**src/rtl/spi_slave_if.sv**
```systemverilog
// SPI pin and RAM-side signal bundle for the spi_slave front end.
// The master modport is the pins/RAM side; the slave modport is the front end.
interface spi_slave_if;
    logic       SS_n;
    logic       MOSI;
    logic       MISO;
    logic [9:0] rx_data;
    logic       rx_valid;
    logic [7:0] tx_data;
    logic       tx_valid;

    modport master (
        output SS_n, MOSI, tx_data, tx_valid,
        input  MISO, rx_data, rx_valid
    );

    modport slave (
        input  SS_n, MOSI, tx_data, tx_valid,
        output MISO, rx_data, rx_valid
    );
endinterface

```
**src/rtl/spi_slave.sv**
```systemverilog
// SPI slave front end: 10-bit command frames in on MOSI,
// 8-bit RAM read replies out on MISO, one bit per clk.
module spi_slave (
    input  logic       clk,
    input  logic       rst_n,
    spi_slave_if.slave bus
);
    typedef enum logic [2:0] {
        IDLE,
        CHK_CMD,
        WRITE,
        READ_ADD,
        READ_DATA
    } state_t;

    state_t     state_q;
    state_t     state_d;
    logic [3:0] bit_cnt;
    logic [8:0] shreg;
    logic       frame_done;
    logic       rd_addr_done;
    logic       reply_busy;
    logic       reply_used;
    logic [2:0] reply_cnt;
    logic [7:0] tx_sh;

    always_ff @(posedge clk or negedge rst_n) begin
        if (!rst_n) state_q <= IDLE;
        else        state_q <= state_d;
    end

    always_comb begin
        state_d = state_q;
        unique case (state_q)
            IDLE: begin
                if (!bus.SS_n) state_d = CHK_CMD;
            end
            CHK_CMD: begin
                if (bus.SS_n)          state_d = IDLE;
                else if (!bus.MOSI)    state_d = WRITE;
                else if (rd_addr_done) state_d = READ_DATA;
                else                   state_d = READ_ADD;
            end
            default: begin
                if (bus.SS_n) state_d = IDLE;
            end
        endcase
    end

    // SS_n is checked before the data bit, so a rise on the last bit drops the frame
    always_ff @(posedge clk or negedge rst_n) begin
        if (!rst_n) begin
            bit_cnt      <= 4'd0;
            shreg        <= 9'd0;
            frame_done   <= 1'b0;
            rd_addr_done <= 1'b0;
            reply_busy   <= 1'b0;
            reply_used   <= 1'b0;
            reply_cnt    <= 3'd0;
            tx_sh        <= 8'd0;
            bus.MISO     <= 1'b0;
            bus.rx_data  <= 10'd0;
            bus.rx_valid <= 1'b0;
        end else begin
            bus.rx_valid <= 1'b0;
            if (bus.SS_n || state_q == IDLE) begin
                bit_cnt    <= 4'd0;
                shreg      <= 9'd0;
                frame_done <= 1'b0;
                reply_busy <= 1'b0;
                reply_used <= 1'b0;
                reply_cnt  <= 3'd0;
                tx_sh      <= 8'd0;
                bus.MISO   <= 1'b0;
            end else if (state_q == CHK_CMD) begin
                shreg <= {8'd0, bus.MOSI};
            end else if (!frame_done) begin
                shreg   <= {shreg[7:0], bus.MOSI};
                bit_cnt <= bit_cnt + 4'd1;
                if (bit_cnt == 4'd8) begin
                    bus.rx_data  <= {shreg, bus.MOSI};
                    bus.rx_valid <= 1'b1;
                    frame_done   <= 1'b1;
                    if (state_q == READ_ADD)
                        rd_addr_done <= 1'b1;
                    else if (state_q == READ_DATA)
                        rd_addr_done <= 1'b0;
                end
            end else if (state_q == READ_DATA) begin
                if (reply_busy) begin
                    if (reply_cnt != 3'd0) begin
                        bus.MISO  <= tx_sh[7];
                        tx_sh     <= {tx_sh[6:0], 1'b0};
                        reply_cnt <= reply_cnt - 3'd1;
                    end else begin
                        bus.MISO   <= 1'b0;
                        reply_busy <= 1'b0;
                    end
                end else if (!reply_used && bus.tx_valid) begin
                    tx_sh      <= {bus.tx_data[6:0], 1'b0};
                    bus.MISO   <= bus.tx_data[7];
                    reply_cnt  <= 3'd7;
                    reply_busy <= 1'b1;
                    reply_used <= 1'b1;
                end
            end
        end
    end
endmodule

```
**src/flat_wrapper.sv**
```systemverilog
// flat-port wrapper written by rule: the top's interface ports become plain ports
module spi_slave_flat 
  (clk, rst_n, bus_SS_n, bus_MOSI, bus_tx_data, bus_tx_valid, bus_MISO, bus_rx_data, bus_rx_valid);
  spi_slave_if bus_i ();
  input  logic clk;
  input  logic rst_n;
  input wire logic [$bits(bus_i.SS_n)-1:0] bus_SS_n;
  input wire logic [$bits(bus_i.MOSI)-1:0] bus_MOSI;
  input wire logic [$bits(bus_i.tx_data)-1:0] bus_tx_data;
  input wire logic [$bits(bus_i.tx_valid)-1:0] bus_tx_valid;
  output wire logic [$bits(bus_i.MISO)-1:0] bus_MISO;
  output wire logic [$bits(bus_i.rx_data)-1:0] bus_rx_data;
  output wire logic [$bits(bus_i.rx_valid)-1:0] bus_rx_valid;
  assign bus_i.SS_n = bus_SS_n;
  assign bus_i.MOSI = bus_MOSI;
  assign bus_i.tx_data = bus_tx_data;
  assign bus_i.tx_valid = bus_tx_valid;
  assign bus_MISO = bus_i.MISO;
  assign bus_rx_data = bus_i.rx_data;
  assign bus_rx_valid = bus_i.rx_valid;
  spi_slave u_core (.clk(clk), .rst_n(rst_n), .bus(bus_i));
endmodule
```
**config.mk**
```make
export PLATFORM = ihp-sg13g2
export DESIGN_NAME = spi_slave_flat
export DESIGN_NICKNAME = d
export VERILOG_FILES = /design/src/rtl/spi_slave_if.sv /design/src/rtl/spi_slave.sv /design/src/flat_wrapper.sv
export SDC_FILE = /design/constraint.sdc
export NUM_CORES = 1
export LEC_CHECK = 0
export ABC_AREA = 1
export BUFFER_PORTS_ARGS = -buffer_cell sg13g2_buf_2
export CORE_MARGIN = 20
export CORE_UTILIZATION = 50
export DETAILED_ROUTE_END_ITERATION = 7
export GPL_ROUTABILITY_DRIVEN = 0
export PLACE_DENSITY = 0.7
export SYNTH_ARGS = -nofsm -noshare
export SYNTH_HDL_FRONTEND = slang
export SYNTH_SLANG_ARGS = --single-unit
```
**constraint.sdc**
```tcl
create_clock -name clk -period 1.25 [get_ports clk]
set_input_delay 0 -clock clk [delete_from_list [all_inputs] [get_ports clk]]
set_output_delay 0 -clock clk [all_outputs]
set_load 0.1 [all_outputs]
```
**ihp-sg13g2_excerpts/config.mk**
```make
# Some lines of ihp-sg13g2/config.mk
# A value set with ?= is a default, which the design's own settings replace.
export DONT_USE_CELLS += \
sg13g2_lgcp_1 \
sg13g2_sighold \
sg13g2_slgcp_1 \
sg13g2_dfrbp_2
export IO_PLACER_V ?= Metal2
export IO_PLACER_H ?= Metal3
export CORE_MARGIN ?= 17.5
export PLACE_DENSITY ?= 0.65
export MIN_ROUTING_LAYER    ?= Metal2
export MAX_ROUTING_LAYER    ?= Metal5
```
**ihp-sg13g2_excerpts/tech.lef**
```lef
# Some lines of ihp-sg13g2/lef/sg13g2_tech.lef
LAYER Metal2
  TYPE ROUTING ;
  DIRECTION VERTICAL ;
  PITCH 0.48 ;
  WIDTH 0.20 ;
END Metal2
LAYER Metal3
  TYPE ROUTING ;
  DIRECTION HORIZONTAL ;
  PITCH 0.42 ;
  WIDTH 0.20 ;
END Metal3
LAYER Metal4
  TYPE ROUTING ;
  DIRECTION VERTICAL ;
  PITCH 0.48 ;
  WIDTH 0.20 ;
END Metal4
LAYER Metal5
  TYPE ROUTING ;
  DIRECTION HORIZONTAL ;
  PITCH 0.42 ;
  WIDTH 0.20 ;
END Metal5
# Some lines of ihp-sg13g2/lef/sg13g2_stdcell.lef
SITE CoreSite
  CLASS CORE ;
  SIZE 0.48 BY 3.78 ;
END CoreSite
```
**ihp-sg13g2_excerpts/setRC.tcl**
```tcl
# Some lines of ihp-sg13g2/setRC.tcl
# Resistance in kohm and capacitance in pF, per um of wire. Final timing uses extracted values instead.
set_layer_rc -layer Metal2 -resistance 2.53519E-03 -capacitance 1.69121E-04
set_layer_rc -layer Metal3 -resistance 1.54329E-03 -capacitance 1.82832E-04
set_layer_rc -layer Metal4 -resistance 6.31424E-04 -capacitance 1.66454E-04
set_layer_rc -layer Metal5 -resistance 6.84051E-04 -capacitance 8.57431E-05
set_wire_rc -signal -resistance 2.07259E-03 -capacitance 1.73072E-04
set_wire_rc -clock -resistance 2.48603E-03 -capacitance 1.44812E-04
```
**ihp-sg13g2_excerpts/cells.lib**
```liberty
/* Parts of the Liberty data used for synthesis and timing (excerpt, values as in the source).
   Cells: for some kinds of gate, the type with the most total area after synthesis of the first
   run. It also covers part of the worst setup path after layout of the first run. Delay tables are
   given for some arcs of that path. Further tables are examples, with their first few index points
   only. Other cells, attributes and tables are omitted. */
/* ihp-sg13g2/lib/sg13g2_stdcell_typ_1p20V_25C.lib */
library (sg13g2_stdcell_typ_1p20V_25C) {
  delay_model : table_lookup;
  capacitive_load_unit (1,pf);
  leakage_power_unit : "1pW";
  time_unit : "1ns";
  voltage_unit : "1V";
  nom_temperature : 25;
  nom_voltage : 1.2;
  operating_conditions (sg13g2_stdcell_typ_1p20V_25C) {
    process : 1;
    temperature : 25;
    voltage : 1.2;
  }
  power_lut_template (POWER_7x7ds1) {
    variable_1 : input_transition_time;
    variable_2 : total_output_net_capacitance;
  }
  lu_table_template (TIMING_DELAY_7x7ds1) {
    variable_1 : input_net_transition;
    variable_2 : total_output_net_capacitance;
  }
  power_lut_template (passive_POWER_7x1ds1) {
    variable_1 : input_transition_time;
  }
  cell (sg13g2_a21oi_1) {
    area : 9.072;
    cell_leakage_power : 114.477;
    pin (Y) {
      direction : "output";
      function : "!((A1*A2)+B1)";
    }
    pin (A1) {
      direction : "input";
      capacitance : 0.00301392;
    }
    pin (A2) {
      direction : "input";
      capacitance : 0.00304949;
    }
    pin (B1) {
      direction : "input";
      capacitance : 0.00287829;
    }
  }
  cell (sg13g2_dfrbpq_1) {
    area : 48.9888;
    cell_leakage_power : 510.516;
    pin (Q) {
      direction : "output";
      function : "IQ";
      timing () {
        related_pin : "CLK";
        timing_sense : non_unate;
        timing_type : rising_edge;
        cell_fall (TIMING_DELAY_7x7ds1) {
          index_1 ("0.0186, 0.0966, 0.174, 0.3294, 0.6408, 1.263, 2.5074");
          index_2 ("0.001, 0.0234, 0.039, 0.0648, 0.108, 0.18, 0.3");
          values ( \
            "0.154285, 0.209118, 0.243731, 0.300859, 0.396453, 0.555453, 0.820278", \
            "0.191894, 0.246853, 0.281603, 0.338701, 0.434144, 0.593605, 0.857955", \
            "0.217177, 0.272107, 0.306819, 0.363899, 0.459339, 0.618299, 0.883161", \
            "0.253708, 0.308658, 0.343414, 0.400468, 0.495945, 0.654813, 0.919667", \
            "0.304544, 0.359502, 0.394272, 0.451322, 0.546755, 0.705678, 0.97054", \
            "0.373717, 0.428682, 0.463415, 0.520528, 0.615938, 0.774976, 1.03977", \
            "0.460282, 0.51517, 0.549932, 0.607023, 0.702482, 0.861511, 1.12629" \
          );
        }
      }
    }
    pin (CLK) {
      direction : "input";
      capacitance : 0.00276968;
      internal_power () {
        rise_power (passive_POWER_7x1ds1) {
          index_1 ("0.0186, 0.0966");
          values ( \
            "0.0110468, 0.0106605" \
          );
        }
      }
    }
    pin (D) {
      direction : "input";
      capacitance : 0.00141962;
    }
    pin (RESET_B) {
      direction : "input";
      capacitance : 0.00508666;
    }
    ff (IQ,IQN) {
      clear : "RESET_B'";
      clocked_on : "CLK";
      next_state : "D";
    }
  }
  cell (sg13g2_inv_1) {
    area : 5.4432;
    cell_leakage_power : 63.0032;
    pin (Y) {
      direction : "output";
      function : "!(A)";
    }
    pin (A) {
      direction : "input";
      capacitance : 0.00286745;
    }
  }
  cell (sg13g2_nand2_1) {
    area : 7.2576;
    cell_leakage_power : 81.2456;
    pin (Y) {
      direction : "output";
      function : "!(A*B)";
      timing () {
        related_pin : "A";
        timing_sense : negative_unate;
        timing_type : combinational;
        cell_fall (TIMING_DELAY_7x7ds1) {
          index_1 ("0.0186, 0.0966, 0.174, 0.3294, 0.6408, 1.263, 2.5074");
          index_2 ("0.001, 0.0234, 0.039, 0.0648, 0.108, 0.18, 0.3");
          values ( \
            "0.0301493, 0.124142, 0.187883, 0.29313, 0.469409, 0.762919, 1.25192", \
            "0.0529312, 0.165599, 0.230177, 0.335584, 0.511926, 0.805905, 1.2946", \
            "0.0657727, 0.201198, 0.27019, 0.377409, 0.55381, 0.84744, 1.33675", \
            "0.083334, 0.257155, 0.338092, 0.455491, 0.636576, 0.930417, 1.41947", \
            "0.108238, 0.339725, 0.442995, 0.58445, 0.789091, 1.09727, 1.58804", \
            "0.142924, 0.458353, 0.594399, 0.778627, 1.03151, 1.38982, 1.91688", \
            "0.191579, 0.617376, 0.80621, 1.05328, 1.38733, 1.84044, 2.47157" \
          );
        }
      }
      internal_power () {
        related_pin : "B";
        rise_power (POWER_7x7ds1) {
          index_1 ("0.0186, 0.0966");
          index_2 ("0.001, 0.0234");
          values ( \
            "0.00191815, 0.00206323", \
            "0.00176814, 0.00192937" \
          );
        }
      }
    }
    pin (A) {
      direction : "input";
      capacitance : 0.00288593;
    }
    pin (B) {
      direction : "input";
      capacitance : 0.00297812;
    }
  }
  cell (sg13g2_nor2_1) {
    area : 7.2576;
    pin (Y) {
      direction : "output";
      function : "!(A+B)";
      timing () {
        related_pin : "B";
        timing_sense : negative_unate;
        timing_type : combinational;
        cell_rise (TIMING_DELAY_7x7ds1) {
          index_1 ("0.0186, 0.0966, 0.174, 0.3294, 0.6408, 1.263, 2.5074");
          index_2 ("0.001, 0.0234, 0.039, 0.0648, 0.108, 0.18, 0.3");
          values ( \
            "0.0354437, 0.167884, 0.257977, 0.406183, 0.654438, 1.06774, 1.75696", \
            "0.0583183, 0.203188, 0.293381, 0.442158, 0.690831, 1.10461, 1.79402", \
            "0.0706742, 0.236449, 0.327929, 0.476635, 0.725244, 1.14, 1.82824", \
            "0.0875366, 0.294866, 0.395804, 0.54924, 0.798443, 1.21217, 1.90141", \
            "0.110238, 0.382659, 0.507416, 0.682432, 0.944948, 1.36212, 2.05097", \
            "0.139966, 0.503209, 0.664244, 0.885028, 1.19355, 1.64636, 2.34522", \
            "0.178398, 0.659607, 0.878351, 1.16965, 1.5666, 2.11326, 2.89652" \
          );
        }
      }
    }
    pin (A) {
      direction : "input";
      capacitance : 0.00304068;
    }
    pin (B) {
      direction : "input";
      capacitance : 0.00291906;
    }
  }
  cell (sg13g2_o21ai_1) {
    area : 9.072;
    cell_leakage_power : 126.64;
    pin (Y) {
      direction : "output";
      function : "!((A1+A2)*B1)";
    }
    pin (A1) {
      direction : "input";
      capacitance : 0.00337155;
    }
    pin (A2) {
      direction : "input";
      capacitance : 0.0033406;
    }
    pin (B1) {
      direction : "input";
      capacitance : 0.00320963;
    }
  }
}
```
======== Word-level counts from Yosys, hierarchy flattened ========
Index checks and enable logic that the tools add are counted.
word-level totals
  bits of input ports ..................... 13
  output and inout port bits .............. 12
  register bits after elaboration ......... 43
  logic and storage cells ................. 101
cells by class
  muxes and demuxes ....................... 55
  bitwise gates (word level) .............. 3
  reduce and logical (&&, ||, !) cells .... 19
  $add $sub $neg .......................... 2
  equality and inequality tests ........... 10
operators with widths
  kind                   count
  $mux W8                7
  $mux W3                12
  $mux W1                29
  $mux W9                3
  $reduce_and A5 Y1      3
  $mux W4                3
  $reduce_bool A3 Y1     3
  $reduce_and A4 Y1      2
  $reduce_bool A2 Y1     4
  $ne A2 B2 Y1 const B   3
  $ne A3 B3 Y1 const B   2
  $pmux W3 S2            1
  $add A4 B1 Y4 const B  1
  $eq A4 B4 Y1 const B   1
  $reduce_and A2 Y1      2
  $eq A3 B1 Y1 const B   1
  $eq A3 B2 Y1 const B   1
  $eq A3 B3 Y1 const B   1
  $logic_not A3 Y1       1
  $not A1 Y1             3
  $reduce_and A3 Y1      1
  $sub A3 B1 Y3 const B  1
  $ne A2 B1 Y1 const B   1
  $logic_and A1 B1 Y1    1
  2 further kinds        2

======== Logic depth before layout (Yosys ltp) ========
Gate-level depths: netlist of the first run.
  depth in word-level cells ............... 8
  gate-level depth with buffers ........... 8

======== Worst setup path after synthesis of the first run ========
Ideal clock, no wire load.
  path kind ............................... reg-to-reg
  start ................................... reg u_core.frame_done
  end ..................................... reg, netlist name u_core.bus.rx_data[1]
  cell stages (with the launch flop) ...... 8
  period minus slack after synthesis ...... 0.888 ns
  path slack .............................. 0.362 ns
  data required time ...................... 1.128 ns
  library setup time ...................... 0.122 ns
  data arrival time ....................... 0.766 ns
  cell sequence ........................... dfrbpq_1 inv_2 nand4_1 nor2_2 nand2_1 buf_4 nand2_1 nand2_1
between the ends
  cells in the longest elaborated chain, start to end .. 2
RTL lines
  element                      RTL line         RTL
  from (decl)                  spi_slave.sv:20  logic frame_done;
  from (signal assigned)       spi_slave.sv:55  frame_done <= 1'b0;
  from (signal assigned)       spi_slave.sv:69  frame_done <= 1'b0;
  from (signal assigned)       spi_slave.sv:83  frame_done <= 1'b1;
  $not A1 Y1 (no line)         -
  $reduce_and A4 Y1 (no line)  -
Every way passes these cells.
A chain may end at the register's enable or synchronous reset.

======== Final worst setup path of the first run ========
  start ................................... reg u_core.state_q[0]
  end ..................................... reg u_core.reply_cnt[1]
between the ends
  cells in the longest elaborated chain, start to end .. 4
  elaborated cells between the ends (all ways) .. 11
  those cells by class .................... eq/ne (4); mux (1); reduce/logical (6)
RTL lines
  element                                         RTL line         RTL
  from (decl)                                     spi_slave.sv:16  state_t state_q;
  from (signal assigned)                          spi_slave.sv:29  else state_q <= state_d;
  $logic_not A3 Y1                                spi_slave.sv:66  if (bus.SS_n || state_q == IDLE) begin
  $logic_or A1 B1 Y1                              spi_slave.sv:66
  $ne A3 B3 Y1 (no line) (tied with other cells)  -
  $reduce_and A5 Y1 (no line)                     -
  to (signal assigned)                            spi_slave.sv:94  reply_cnt <= reply_cnt - 3'd1;
  to (decl)                                       spi_slave.sv:24  logic [2:0] reply_cnt;
Several ways; a longest one is shown, not always the timed one.

======== The excerpt's cells in the synthesized netlist of the first run ========
instances and area
  library cell                   count  area (um2)
  dfrbpq_1                       42     2057.5
  nand2_1                        76     551.6
  o21ai_1                        26     235.9
  inv_1                          32     174.2
  a21oi_1                        9      81.6
  nor2_1                         10     72.6
  types not in the excerpt (14)  65     656.8
  all cells                      260    3830.2

======== Slew, load and delay along the final worst setup path of the first run ========
Loads are pin plus wire capacitance. Wire resistance can move a delay away from a plain table lookup.
start of the path
  path kind ............................... reg-to-reg
  launch clock arrival .................... 0.2346 ns
arcs
  library cell  arc     edge in and out  wire delay to the input (ns)  input slew (ns)  load (pF)  cell delay (ns)  arrival at the output (ns)
  dfrbpq_1      CLK->Q  rise->fall       0.0000                        0.0485           0.0260     0.2291           0.4637
  nor2_2        A->Y    fall->rise       0.0002                        0.0853           0.0140     0.1016           0.5655
  nand2_2       A->Y    rise->fall       0.0001                        0.0818           0.0120     0.0729           0.6385
  nand2_2       A->Y    fall->rise       0.0001                        0.0560           0.0293     0.0773           0.7159
  buf_1         A->X    rise->rise       0.0001                        0.0754           0.0389     0.1827           0.8988
  nor2_1        A->Y    rise->fall       0.0012                        0.1636           0.0065     0.0864           0.9864
  nor2_1        B->Y    fall->rise       0.0000                        0.0559           0.0117     0.1122           1.0986
  nand2_1       A->Y    rise->fall       0.0001                        0.1147           0.0039     0.0711           1.1697
  nand2_1       A->Y    fall->rise       0.0000                        0.0504           0.0020     0.0345           1.2042
at the end point
  data arrival time ....................... 1.2042 ns
  data required time ...................... 1.3691 ns
  path slack .............................. 0.1649 ns

==> run summary, run 1 <==
Outcome
- status: completed

STA
- final-layout setup total negative slack: 0 ns
- tightest slew margin relative to the limit: 0.905
- RSZ-0062 raised after global routing: no
- Worst-Margin Slew: 0.239 ns
- final hold violations: 0
- share of the cycle needed by the critical path after routing: 0.868
- Fmax achieved: 922 MHz
- final period demand of the worst path: 1.09 ns
- count of final max-slew check failures: 0
- worst clock skew: 0.00576 ns
- Finish-stage setup viols: 0
- max-fanout violation count: 0

Place
- HPWL after detailed placement: 4480 um
- quantity of I/O buffers inserted on ports: 24
- area of placed instances: 4140 um^2

Setup path
- worst setup path category: reg -> reg
- cells traversed along the worst timing path: nor2_2 -> nand2_2 -> nand2_2 -> buf_1 -> nor2_1 -> nor2_1 -> nand2_1 -> nand2_1
- CP required: 1.37 ns
- startpoint type of the worst setup path: register
- Crit-path slowest cell: sg13g2_dfrbpq_1
- worst stage delay on the critical path: 0.23 ns
- data arrival time of the worst path: 1.20 ns
- critical-path maximum fanout: 8
- crit path capture type: register

Synth
- synthesized instance count: 260
- post-synthesis register bit count: 42
- Mapped Avg Cell Area: 14.7 um^2
- basic-gate share of the synthesized area counting and, or, nand and nor cells: 0.299
- xor and xnor fraction of the mapped netlist area: 0.00379
- distinct cell type count of the synthesized netlist: 20
- compound-gate portion of the synthesized area: 0.0867
- yosys warns: 1
- Syn Nets: 273
- main combinational cell family by area after synthesis: simple AND/OR/NAND/NOR gates
- multiplexer fraction of the synthesized cell area: 0
- cell area after synthesis: 3830 um^2
- register area share after synthesis: 0.537

Floorplanning
- area of the core region: 7260 um^2
- Starting Density: 0.527
- full die area: 16,300 um^2
- I/O pin cnt: 25
- Die Wd: 128 um
- placement row count: 22
- die extent in y: 128 um
- tap cell instance count: 0

CTS
- clk slew on worst S/H paths: 0.05 ns
- total CTS buffers: 9
- clock tree from TritonCTS: built
- clock sinks: 42
- clock root buffer master: sg13g2_buf_4
- number of levels the H-tree was split into: 3
- Post-CTS Setup Repair Bufs: 0
- maximum root-to-sink buffer count: 2
- source-to-sink clock delay at the later pin of the worst-skew pair: 0.23 ns

Route
- Metal2 routed wirelength after detailed routing: 3060 um
- first-pass iteration count of the detailed router: 4
- count of vias placed by the detailed router: 1,772
- count of nets left with antenna violations after detail routing: 0
- violation count after the first detailed-route iteration: 60
- via/cell ratio: 5.54
- highest signal layer in the routed design: Metal4
- remaining routing DRC violations: 0
- Detail Route Metal3 WL: 2690 um
- total Metal4 wirelength after detailed routing: 135 um
- WL final: 5890 um
- post-detailed-route wirelength per cell: 18.4 um

Cells and area
- fraction of final layout cells sized beyond drive strength 1: 0.156
- Layout Area Growth over Synthesis: 14.2%
- count of nets after finishing: 329
- area of all placed cells without fillers: 4370 um^2
- diode count: 0
- post-route core utilization: 0.602

Pwr
- leakage power: 196 nW
- worst IR drop on VDD: 12.2 mV
- Internal Pwr Total: 2.53 mW
- total power divided by cell area: 789 nW/um^2
- switch share: 0.267
- fraction of power consumed by sequential logic: 0.612
- part of the power in the clock network: 0.172
- reported net switching power: 921 uW
- combinational power share: 0.216

Worst hold path
- path class of the lowest-slack min-delay path: in -> reg

GRT
- Tot GR Track Use: 0.0541
- total global routing overflow: 0
- initial antenna violation count: 0
- first-pass GRT wire length: 9820 um
- pin count of the biggest net entering global routing: 9
- via count of the first global-routing pass: 1,729

Job
- count of maximum capacitance violations: 0

layout make-up:
class	count	area, um^2
repair buffers	53	470
multi-input cells	176	1490
fillers	417	2890
clock inverters	6	32.7
clock buffers	9	131
inverters	34	189
flip-flops and latches	42	2060
worst paths after layout:
path                                       start                    end  slack (ns)  depth (start not counted)
max reg2reg                    u_core.state_q[0]    u_core.reply_cnt[1]        0.16                          8
min                               bus_tx_data[4]        u_core.tx_sh[5]        0.04                          5
min in group asynchronous                  rst_n        u_core.tx_sh[3]        0.36                          2
max                            u_core.state_q[0]    u_core.reply_cnt[1]        0.16                          8
min reg2reg                u_core.bus.rx_data[8]  u_core.bus.rx_data[8]        0.29                          2
max in group asynchronous                  rst_n  u_core.bus.rx_data[0]        0.45                          4
synth_stat cells:
cell              n  area, um^2
sg13g2_nor3_1     4        36.3
sg13g2_nand3_1   23         209
sg13g2_nor2_1    10        72.6
sg13g2_nor2b_1    2        18.1
sg13g2_a21oi_2    1        14.5
sg13g2_dfrbpq_1  42        2060
sg13g2_a21oi_1    9        81.6
sg13g2_buf_1      1        7.26
sg13g2_o21ai_1   26         236
sg13g2_xnor2_1    1        14.5
sg13g2_nor2_2     5        54.4
sg13g2_inv_1     32         174
sg13g2_inv_2      2        14.5
sg13g2_buf_2      5        45.4
sg13g2_nand4_1   12         131
sg13g2_buf_4      1        14.5
sg13g2_nand2_2    6        65.3
sg13g2_nand2b_1   1        9.07
sg13g2_nand2_1   76         552
sg13g2_buf_8      1        23.6
cell usage in the layout (no fill, tap or decap), drive strengths merged:
cell	n
a21oi	10
buf	58
dfrbpq	42
dlygate4sd3	4
inv	40
nand2	82
nand2b	1
nand3	23
nand4	12
nor2	15
nor2b	2
nor3	4
o21ai	26
xnor2	1
power by group through the flow:
stage          clock network, mW  logic (mW)  registers [mW]
6_report                   0.594       0.745            2.11
5_1_grt                    0.667       0.843            2.12
4_1_cts                    0.614       0.742            2.11
3_5_place_dp                   0       0.730            2.14
3_3_place_gp                   0       0.727            2.13
2_1_floorplan                  0       0.533            2.15
logic make-up (layout without fill, tap and decap cells):
family / Yosys count / in the layout
simple gates: 139 / 139
compound gates: 36 / 36
flops: 42 / 42
xor+xnor: 1 / 1
buf+inv: 42 / 102
repair_timing:
action	4_1_cts	5_1_grt
hold buffers	4	0
resized for setup	0	0
hold endpoints to repair	9	0
routing by layer:
layer / track usage / vias up
Metal1: - / 991
Metal4: 0 / 0
Metal2: 0.137 / 747
Metal3: 0.0857 / 34
Metal5: 0 / -
critical path, delay by kind of cell (launching register included):
family,cells,cell delay [ns]
and+or+nand+nor,7,0.55
DFF,1,0.23
buffers and inverters,1,0.18
stage by stage:
step / setup WS (ns) / power (mW) / cells / hold slack (ns)
after floorplan: 0.362 / 2.68 / 260 / 0.0970
after global placement: 0.216 / 2.86 / 301 / 0.195
after detailed placement: 0.205 / 2.87 / 301 / 0.199
after CTS: 0.186 / 3.47 / 320 / 0.0280
after global routing: 0.0665 / 3.63 / 320 / 0.0394
final: 0.165 / 3.45 / 320 / 0.0356
state kept, by name, summed over array words and instances (netlist names):
register and cells:
u_core.frame_done 1, u_core.bus.rx_data 10, u_core.reply_used 1, u_core.bus.rx_valid 1, u_core.reply_busy 1, u_core.reply_cnt 3, u_core.tx_sh 7, u_core.shreg 9
u_core.bit_cnt 4, u_core.rd_addr_done 1, u_core.bus.MISO 1, u_core.state_q 3
No activity file was read; power rests on OpenSTA's default activity.
==> run 2: changes to the inputs <==
- REMOVE_ABC_BUFFERS: unset -> 1
==> run summary, run 2 (synthesis results as in run 1) <==
Cells and area
- most common cell after layout, fill and taps aside: sg13g2_nand2_1, unchanged
- Most flops, register: u_core.bus.rx_data, unchanged
- area of all placed cells without fillers: 4350 um^2, was 4370 um^2
- diode count: 0, unchanged
- max reg flops: 10, unchanged
- registers with the most flip-flops: u_core.bus.rx_data: 10 flops, u_core.shreg: 9 flops, u_core.tx_sh: 7 flops, unchanged
- count of nets after finishing: 328, was 329
- top library cells by usage in the layout, fill and taps aside: sg13g2_nand2_1, sg13g2_dfrbpq_1, sg13g2_inv_1, sg13g2_o21ai_1, sg13g2_buf_2, was sg13g2_nand2_1, sg13g2_dfrbpq_1, sg13g2_inv_1, sg13g2_buf_2, sg13g2_o21ai_1
- fraction of final layout cells sized beyond drive strength 1: 0.154, was 0.156
- Layout Area Growth over Synthesis: 13.7%, was 14.2%
- post-route core utilization: 0.599, was 0.602

GRT
- total global routing overflow: 0, unchanged
- via count of the first global-routing pass: 1,834, was 1,729
- first-pass GRT wire length: 10,600 um, was 9820 um
- initial antenna violation count: 0, unchanged
- pin count of the biggest net entering global routing: 9, unchanged
- Tot GR Track Use: 0.0575, was 0.0541

Setup path
- crit path capture type: register, unchanged
- internal reg-to-reg setup slack: 0.17 ns, was 0.16 ns
- critical-path maximum fanout: 8, unchanged
- worst stage delay on the critical path: 0.25 ns, was 0.23 ns
- data arrival time of the worst path: 1.18 ns, was 1.20 ns
- worst setup path category: reg -> reg, unchanged
- CP required: 1.35 ns, was 1.37 ns
- cells traversed along the worst timing path: nor2_2 -> nand2_2 -> nand2_2 -> a21oi_2 -> buf_1 -> nand2_1 -> nand2_1, was nor2_2 -> nand2_2 -> nand2_2 -> buf_1 -> nor2_1 -> nor2_1 -> nand2_1 -> nand2_1
- Crit-path slowest cell: sg13g2_dfrbpq_1, unchanged
- startpoint type of the worst setup path: register, unchanged
- worst reg2reg path depth: 7, was 8

Route
- post-detailed-route wirelength per cell: 20.0 um, was 18.4 um
- WL final: 6370 um, was 5890 um
- first-pass iteration count of the detailed router: 4, unchanged
- count of nets left with antenna violations after detail routing: 0, unchanged
- count of vias placed by the detailed router: 1,774, was 1,772
- total Metal4 wirelength after detailed routing: 72 um, was 135 um
- Detail Route Metal3 WL: 2870 um, was 2690 um
- highest signal layer in the routed design: Metal4, unchanged
- violation count after the first detailed-route iteration: 53, was 60
- via/cell ratio: 5.56, was 5.54
- remaining routing DRC violations: 0, unchanged
- Metal2 routed wirelength after detailed routing: 3430 um, was 3060 um

Floorplanning
- tap cell instance count: 0, unchanged
- I/O pin cnt: 25, unchanged
- area of the core region: 7260 um^2, unchanged
- Die Wd: 128 um, unchanged
- Starting Density: 0.527, unchanged
- full die area: 16,300 um^2, unchanged
- die extent in y: 128 um, unchanged
- placement row count: 22, unchanged

CTS
- clock sinks: 42, unchanged
- clk slew on worst S/H paths: 0.04 ns, was 0.05 ns
- cts repair resizes: 0, unchanged
- clock tree from TritonCTS: built, unchanged
- source-to-sink clock delay at the later pin of the worst-skew pair: 0.22 ns, was 0.23 ns
- clock root buffer master: sg13g2_buf_4, unchanged
- maximum root-to-sink buffer count: 2, unchanged
- number of levels the H-tree was split into: 3, unchanged
- total CTS buffers: 9, unchanged

STA
- worst hold slack: 0.0177 ns, was 0.0356 ns
- Fmax achieved: 927 MHz, was 922 MHz
- Worst-Margin Slew: 0.224 ns, was 0.239 ns
- max-fanout violation count: 0, unchanged
- final-layout setup total negative slack: 0 ns, unchanged
- count of final max-slew check failures: 0, unchanged
- final period demand of the worst path: 1.08 ns, was 1.09 ns
- share of the cycle needed by the critical path after routing: 0.863, was 0.868
- Finish-stage setup viols: 0, unchanged
- RSZ-0062 raised after global routing: no, unchanged
- final hold violations: 0, unchanged
- worst clock skew: 0.00540 ns, was 0.00576 ns
- tightest slew margin relative to the limit: 0.911, was 0.905

Place
- area of placed instances: 4140 um^2, about the same
- quantity of I/O buffers inserted on ports: 24, unchanged
- HPWL after detailed placement: 4950 um, was 4480 um

Pwr
- combinational power share: 0.216, about the same
- part of the power in the clock network: 0.170, was 0.172
- switch share: 0.267, about the same
- worst IR drop on VDD: 10.3 mV, was 12.2 mV
- leakage power: 201 nW, was 196 nW
- fraction of power consumed by sequential logic: 0.614, was 0.612
- PnR Total Power: 3.44 mW, was 3.45 mW
- Internal Pwr Total: 2.52 mW, was 2.53 mW
- total power divided by cell area: 791 nW/um^2, was 789 nW/um^2
- reported net switching power: 920 uW, was 921 uW

Worst hold path
- path class of the lowest-slack min-delay path: in -> async, was in -> reg

Job
- count of maximum capacitance violations: 0, unchanged

Outcome
- status: completed, unchanged

[run 2: cell count changes in the layout (fill, tap and decap cells not counted)]
cell	previous run	this run
sg13g2_buf_1	22	23
sg13g2_dlygate4sd3_1	4	3
sg13g2_buf_2	27	26
[run 2: power by group through the flow]
stage | Combinational (mW) | Sequential (mW) | Clock, mW
global route | 0.832 | 2.13 | 0.662
detailed placement | 0.741 | 2.14 | 0
CTS | 0.748 | 2.11 | 0.602
floorplan | 0.444 | 2.18 | 0
global placement | 0.729 | 2.13 | 0
finish | 0.744 | 2.11 | 0.586
[run 2: area by class of cell]
class	instances	area, um^2
flip-flops and latches	42	2060
inverters	34	189
multi-input cells	176	1490
clock inverters	6	32.7
repair buffers	52	452
fillers	395	2910
clock buffers	9	131
[run 2: repair_timing]
item | 4_1_cts | 5_1_grt
endpoints found under the hold margin | 4 | 0
setup buffers | 0 | 0
hold buffers | 3 | 0
[run 2: final timing paths]
path | start | to
hold reg to reg | u_core.bus.rx_data[9] | u_core.bus.rx_data[9]
setup / recovery | u_core.state_q[1] | u_core.tx_sh[1]
max in group asynchronous | rst_n | u_core.bus.rx_data[6]
min in group clk | bus_tx_data[7] | u_core.bus.MISO
setup reg to reg | u_core.state_q[1] | u_core.tx_sh[1]
hold / removal | rst_n | u_core.state_q[0]
[run 2: metal layers]
layer | vias to the layer above | global-route usage
Metal1 | 987 | -
Metal2 | 772 | 0.141
Metal3 | 15 | 0.0948
Metal4 | 0 | 0
Metal5 | - | 0
[run 2: stage by stage]
step,setup WS [ns],cells
after global routing,0.0628,319
after detailed placement,0.189,301
after CTS,0.161,319
after floorplan,0.143,252
final,0.172,319
after global placement,0.214,301
[run 2: worst max-delay path, delay by kind of cell, from the launching register on]
| family | cells | cell delay, ns |
|---|---|---|
| and+or+nand+nor | 5 | 0.37 |
| DFF | 1 | 0.25 |
| buffers and inverters | 1 | 0.17 |
| AOI/OAI and AO/OA | 1 | 0.18 |
==> run 3: changes to the inputs <==
- CORE_UTILIZATION: 50 -> 55
- PLACE_DENSITY: 0.7 -> 0.76
==> run summary, run 3 (synthesis results as in run 1) <==
Floorplanning
- die extent in y: 123 um, was 128 um
- placement row count: 21, was 22
- tap cell instance count: 0, unchanged
- full die area: 15,200 um^2, was 16,300 um^2
- I/O pin cnt: 25, unchanged
- Die Wd: 123 um, was 128 um
- Starting Density: 0.581, was 0.527
- area of the core region: 6590 um^2, was 7260 um^2

STA
- final-layout setup total negative slack: 0 ns, unchanged
- final hold violations: 0, unchanged
- tightest slew margin relative to the limit: 0.910, was 0.911
- RSZ-0062 raised after global routing: no, unchanged
- share of the cycle needed by the critical path after routing: 0.881, was 0.863
- count of final max-slew check failures: 0, unchanged
- Finish-stage setup viols: 0, unchanged
- Fmax achieved: 908 MHz, was 927 MHz
- final period demand of the worst path: 1.10 ns, was 1.08 ns
- worst clock skew: 0.00444 ns, was 0.00540 ns
- max-fanout violation count: 0, unchanged
- Worst-Margin Slew: 0.226 ns, was 0.224 ns

CTS
- maximum root-to-sink buffer count: 2, unchanged
- cts repair resizes: 0, unchanged
- number of levels the H-tree was split into: 3, unchanged
- clock tree from TritonCTS: built, unchanged
- clock sinks: 42, unchanged
- clock root buffer master: sg13g2_buf_4, unchanged
- clk slew on worst S/H paths: 0.04 ns, about the same
- hold buffer count at CTS: 4, was 3
- total CTS buffers: 9, unchanged
- Post-CTS Setup Repair Bufs: 0, unchanged
- source-to-sink clock delay at the later pin of the worst-skew pair: 0.23 ns, was 0.22 ns

Place
- HPWL after detailed placement: 4620 um, was 4950 um
- quantity of I/O buffers inserted on ports: 24, unchanged

Route
- remaining routing DRC violations: 0, unchanged
- first-pass iteration count of the detailed router: 4, unchanged
- Metal2 routed wirelength after detailed routing: 3280 um, was 3430 um
- total Metal4 wirelength after detailed routing: 187 um, was 72 um
- via/cell ratio: 5.64, was 5.56
- count of vias placed by the detailed router: 1,787, was 1,774
- count of nets left with antenna violations after detail routing: 0, unchanged
- post-detailed-route wirelength per cell: 19.3 um, was 20.0 um
- violation count after the first detailed-route iteration: 69, was 53
- WL final: 6110 um, was 6370 um
- Detail Route Metal3 WL: 2650 um, was 2870 um

Outcome
- status: completed, unchanged

Cells and area
- most common cell after layout, fill and taps aside: sg13g2_nand2_1, unchanged
- max reg flops: 10, unchanged
- count of nets after finishing: 326, was 328
- post-route core utilization: 0.661, was 0.599
- top library cells by usage in the layout, fill and taps aside: sg13g2_nand2_1, sg13g2_dfrbpq_1, sg13g2_inv_1, sg13g2_o21ai_1, sg13g2_buf_2, unchanged
- Layout Area Growth over Synthesis: 13.7%, about the same
- registers with the most flip-flops: u_core.bus.rx_data: 10 flops, u_core.shreg: 9 flops, u_core.tx_sh: 7 flops, unchanged
- diode count: 0, unchanged
- fraction of final layout cells sized beyond drive strength 1: 0.158, was 0.154
- Most flops, register: u_core.bus.rx_data, unchanged

GRT
- initial antenna violation count: 0, unchanged
- first-pass GRT wire length: 10,400 um, was 10,600 um
- pin count of the biggest net entering global routing: 9, unchanged
- Tot GR Track Use: 0.0596, was 0.0575
- total global routing overflow: 0, unchanged
- via count of the first global-routing pass: 1,785, was 1,834

Setup path
- data arrival time of the worst path: 1.21 ns, was 1.18 ns
- worst stage delay on the critical path: 0.25 ns, about the same
- delay-heaviest family, CP: simple AND/OR/NAND/NOR gates, unchanged
- CP required: 1.36 ns, was 1.35 ns
- CP bufs+invs: 2, was 1
- crit path capture type: register, unchanged
- Crit-path slowest cell: sg13g2_dfrbpq_1, unchanged
- worst setup path category: reg -> reg, unchanged
- critical-path maximum fanout: 7, was 8
- startpoint type of the worst setup path: register, unchanged
- cells traversed along the worst timing path: nor3_1 -> nor2_2 -> buf_2 -> buf_1 -> nand4_1 -> nand2_1, was nor2_2 -> nand2_2 -> nand2_2 -> a21oi_2 -> buf_1 -> nand2_1 -> nand2_1

Job
- count of maximum capacitance violations: 0, unchanged

Worst hold path
- path class of the lowest-slack min-delay path: in -> reg, was in -> async

Pwr
- leakage power: 160 nW, was 201 nW
- total power divided by cell area: 787 nW/um^2, was 791 nW/um^2
- worst IR drop on VDD: 14.3 mV, was 10.3 mV

run 3: final cells by class:
| cell class | instances | area (um^2) |
|---|---|---|
| clock inverters | 6 | 32.7 |
| repair buffers | 50 | 454 |
| fillers | 335 | 2240 |
| inverters | 34 | 189 |
| clock buffers | 9 | 131 |
| multi-input cells | 176 | 1490 |
| flip-flops and latches | 42 | 2060 |
run 3: tightest hold or removal path: stages:
cell and delay (ns):
sg13g2_buf_2 0.06, sg13g2_inv_1 0.03, sg13g2_o21ai_1 0.06, sg13g2_nand4_1 0.05, sg13g2_nand2_1 0.05
run 3: report_power, final:
part / internal [mW] / switching [mW]
combinational: 0.230 / 0.508
clock: 0.279 / 0.300
sequential: 2.01 / 0.0990
total: 2.52 / 0.907
run 3: through the flow:
stage                     std cells  cell area [um^2]  setup slack, ns  total power, mW  hold slack (ns)
after global routing            317              4360           0.0543             3.60           0.0402
after floorplan                 252              3740            0.143             2.62           0.0970
final                           317              4360            0.149             3.43           0.0497
after global placement          298              4130            0.189             2.85            0.205
after CTS                       317              4360            0.156             3.45           0.0339
after detailed placement        298              4130            0.163             2.86            0.205
run 3: layer usage:
metal / track usage / part of all wire / up-vias
Metal5: 0 / 0 / -
Metal4: 0 / 0.031 / 0
Metal3: 0.0917 / 0.43 / 37
Metal2: 0.155 / 0.54 / 769
Metal1: - / - / 981
run 3: worst paths after layout:
kind | from | endpoint | slack [ns] | depth (start not counted)
worst max-delay path | u_core.state_q[0] | u_core.tx_sh[3] | 0.15 | 6
worst min-delay path | bus_tx_data[5] | u_core.tx_sh[6] | 0.05 | 5
worst max register to register | u_core.state_q[0] | u_core.tx_sh[3] | 0.15 | 6
worst min register to register | u_core.bus.rx_data[2] | u_core.bus.rx_data[2] | 0.29 | 2
max in group asynchronous | rst_n | u_core.reply_cnt[1] | 0.46 | 4
min in group asynchronous | rst_n | u_core.bit_cnt[3] | 0.35 | 2
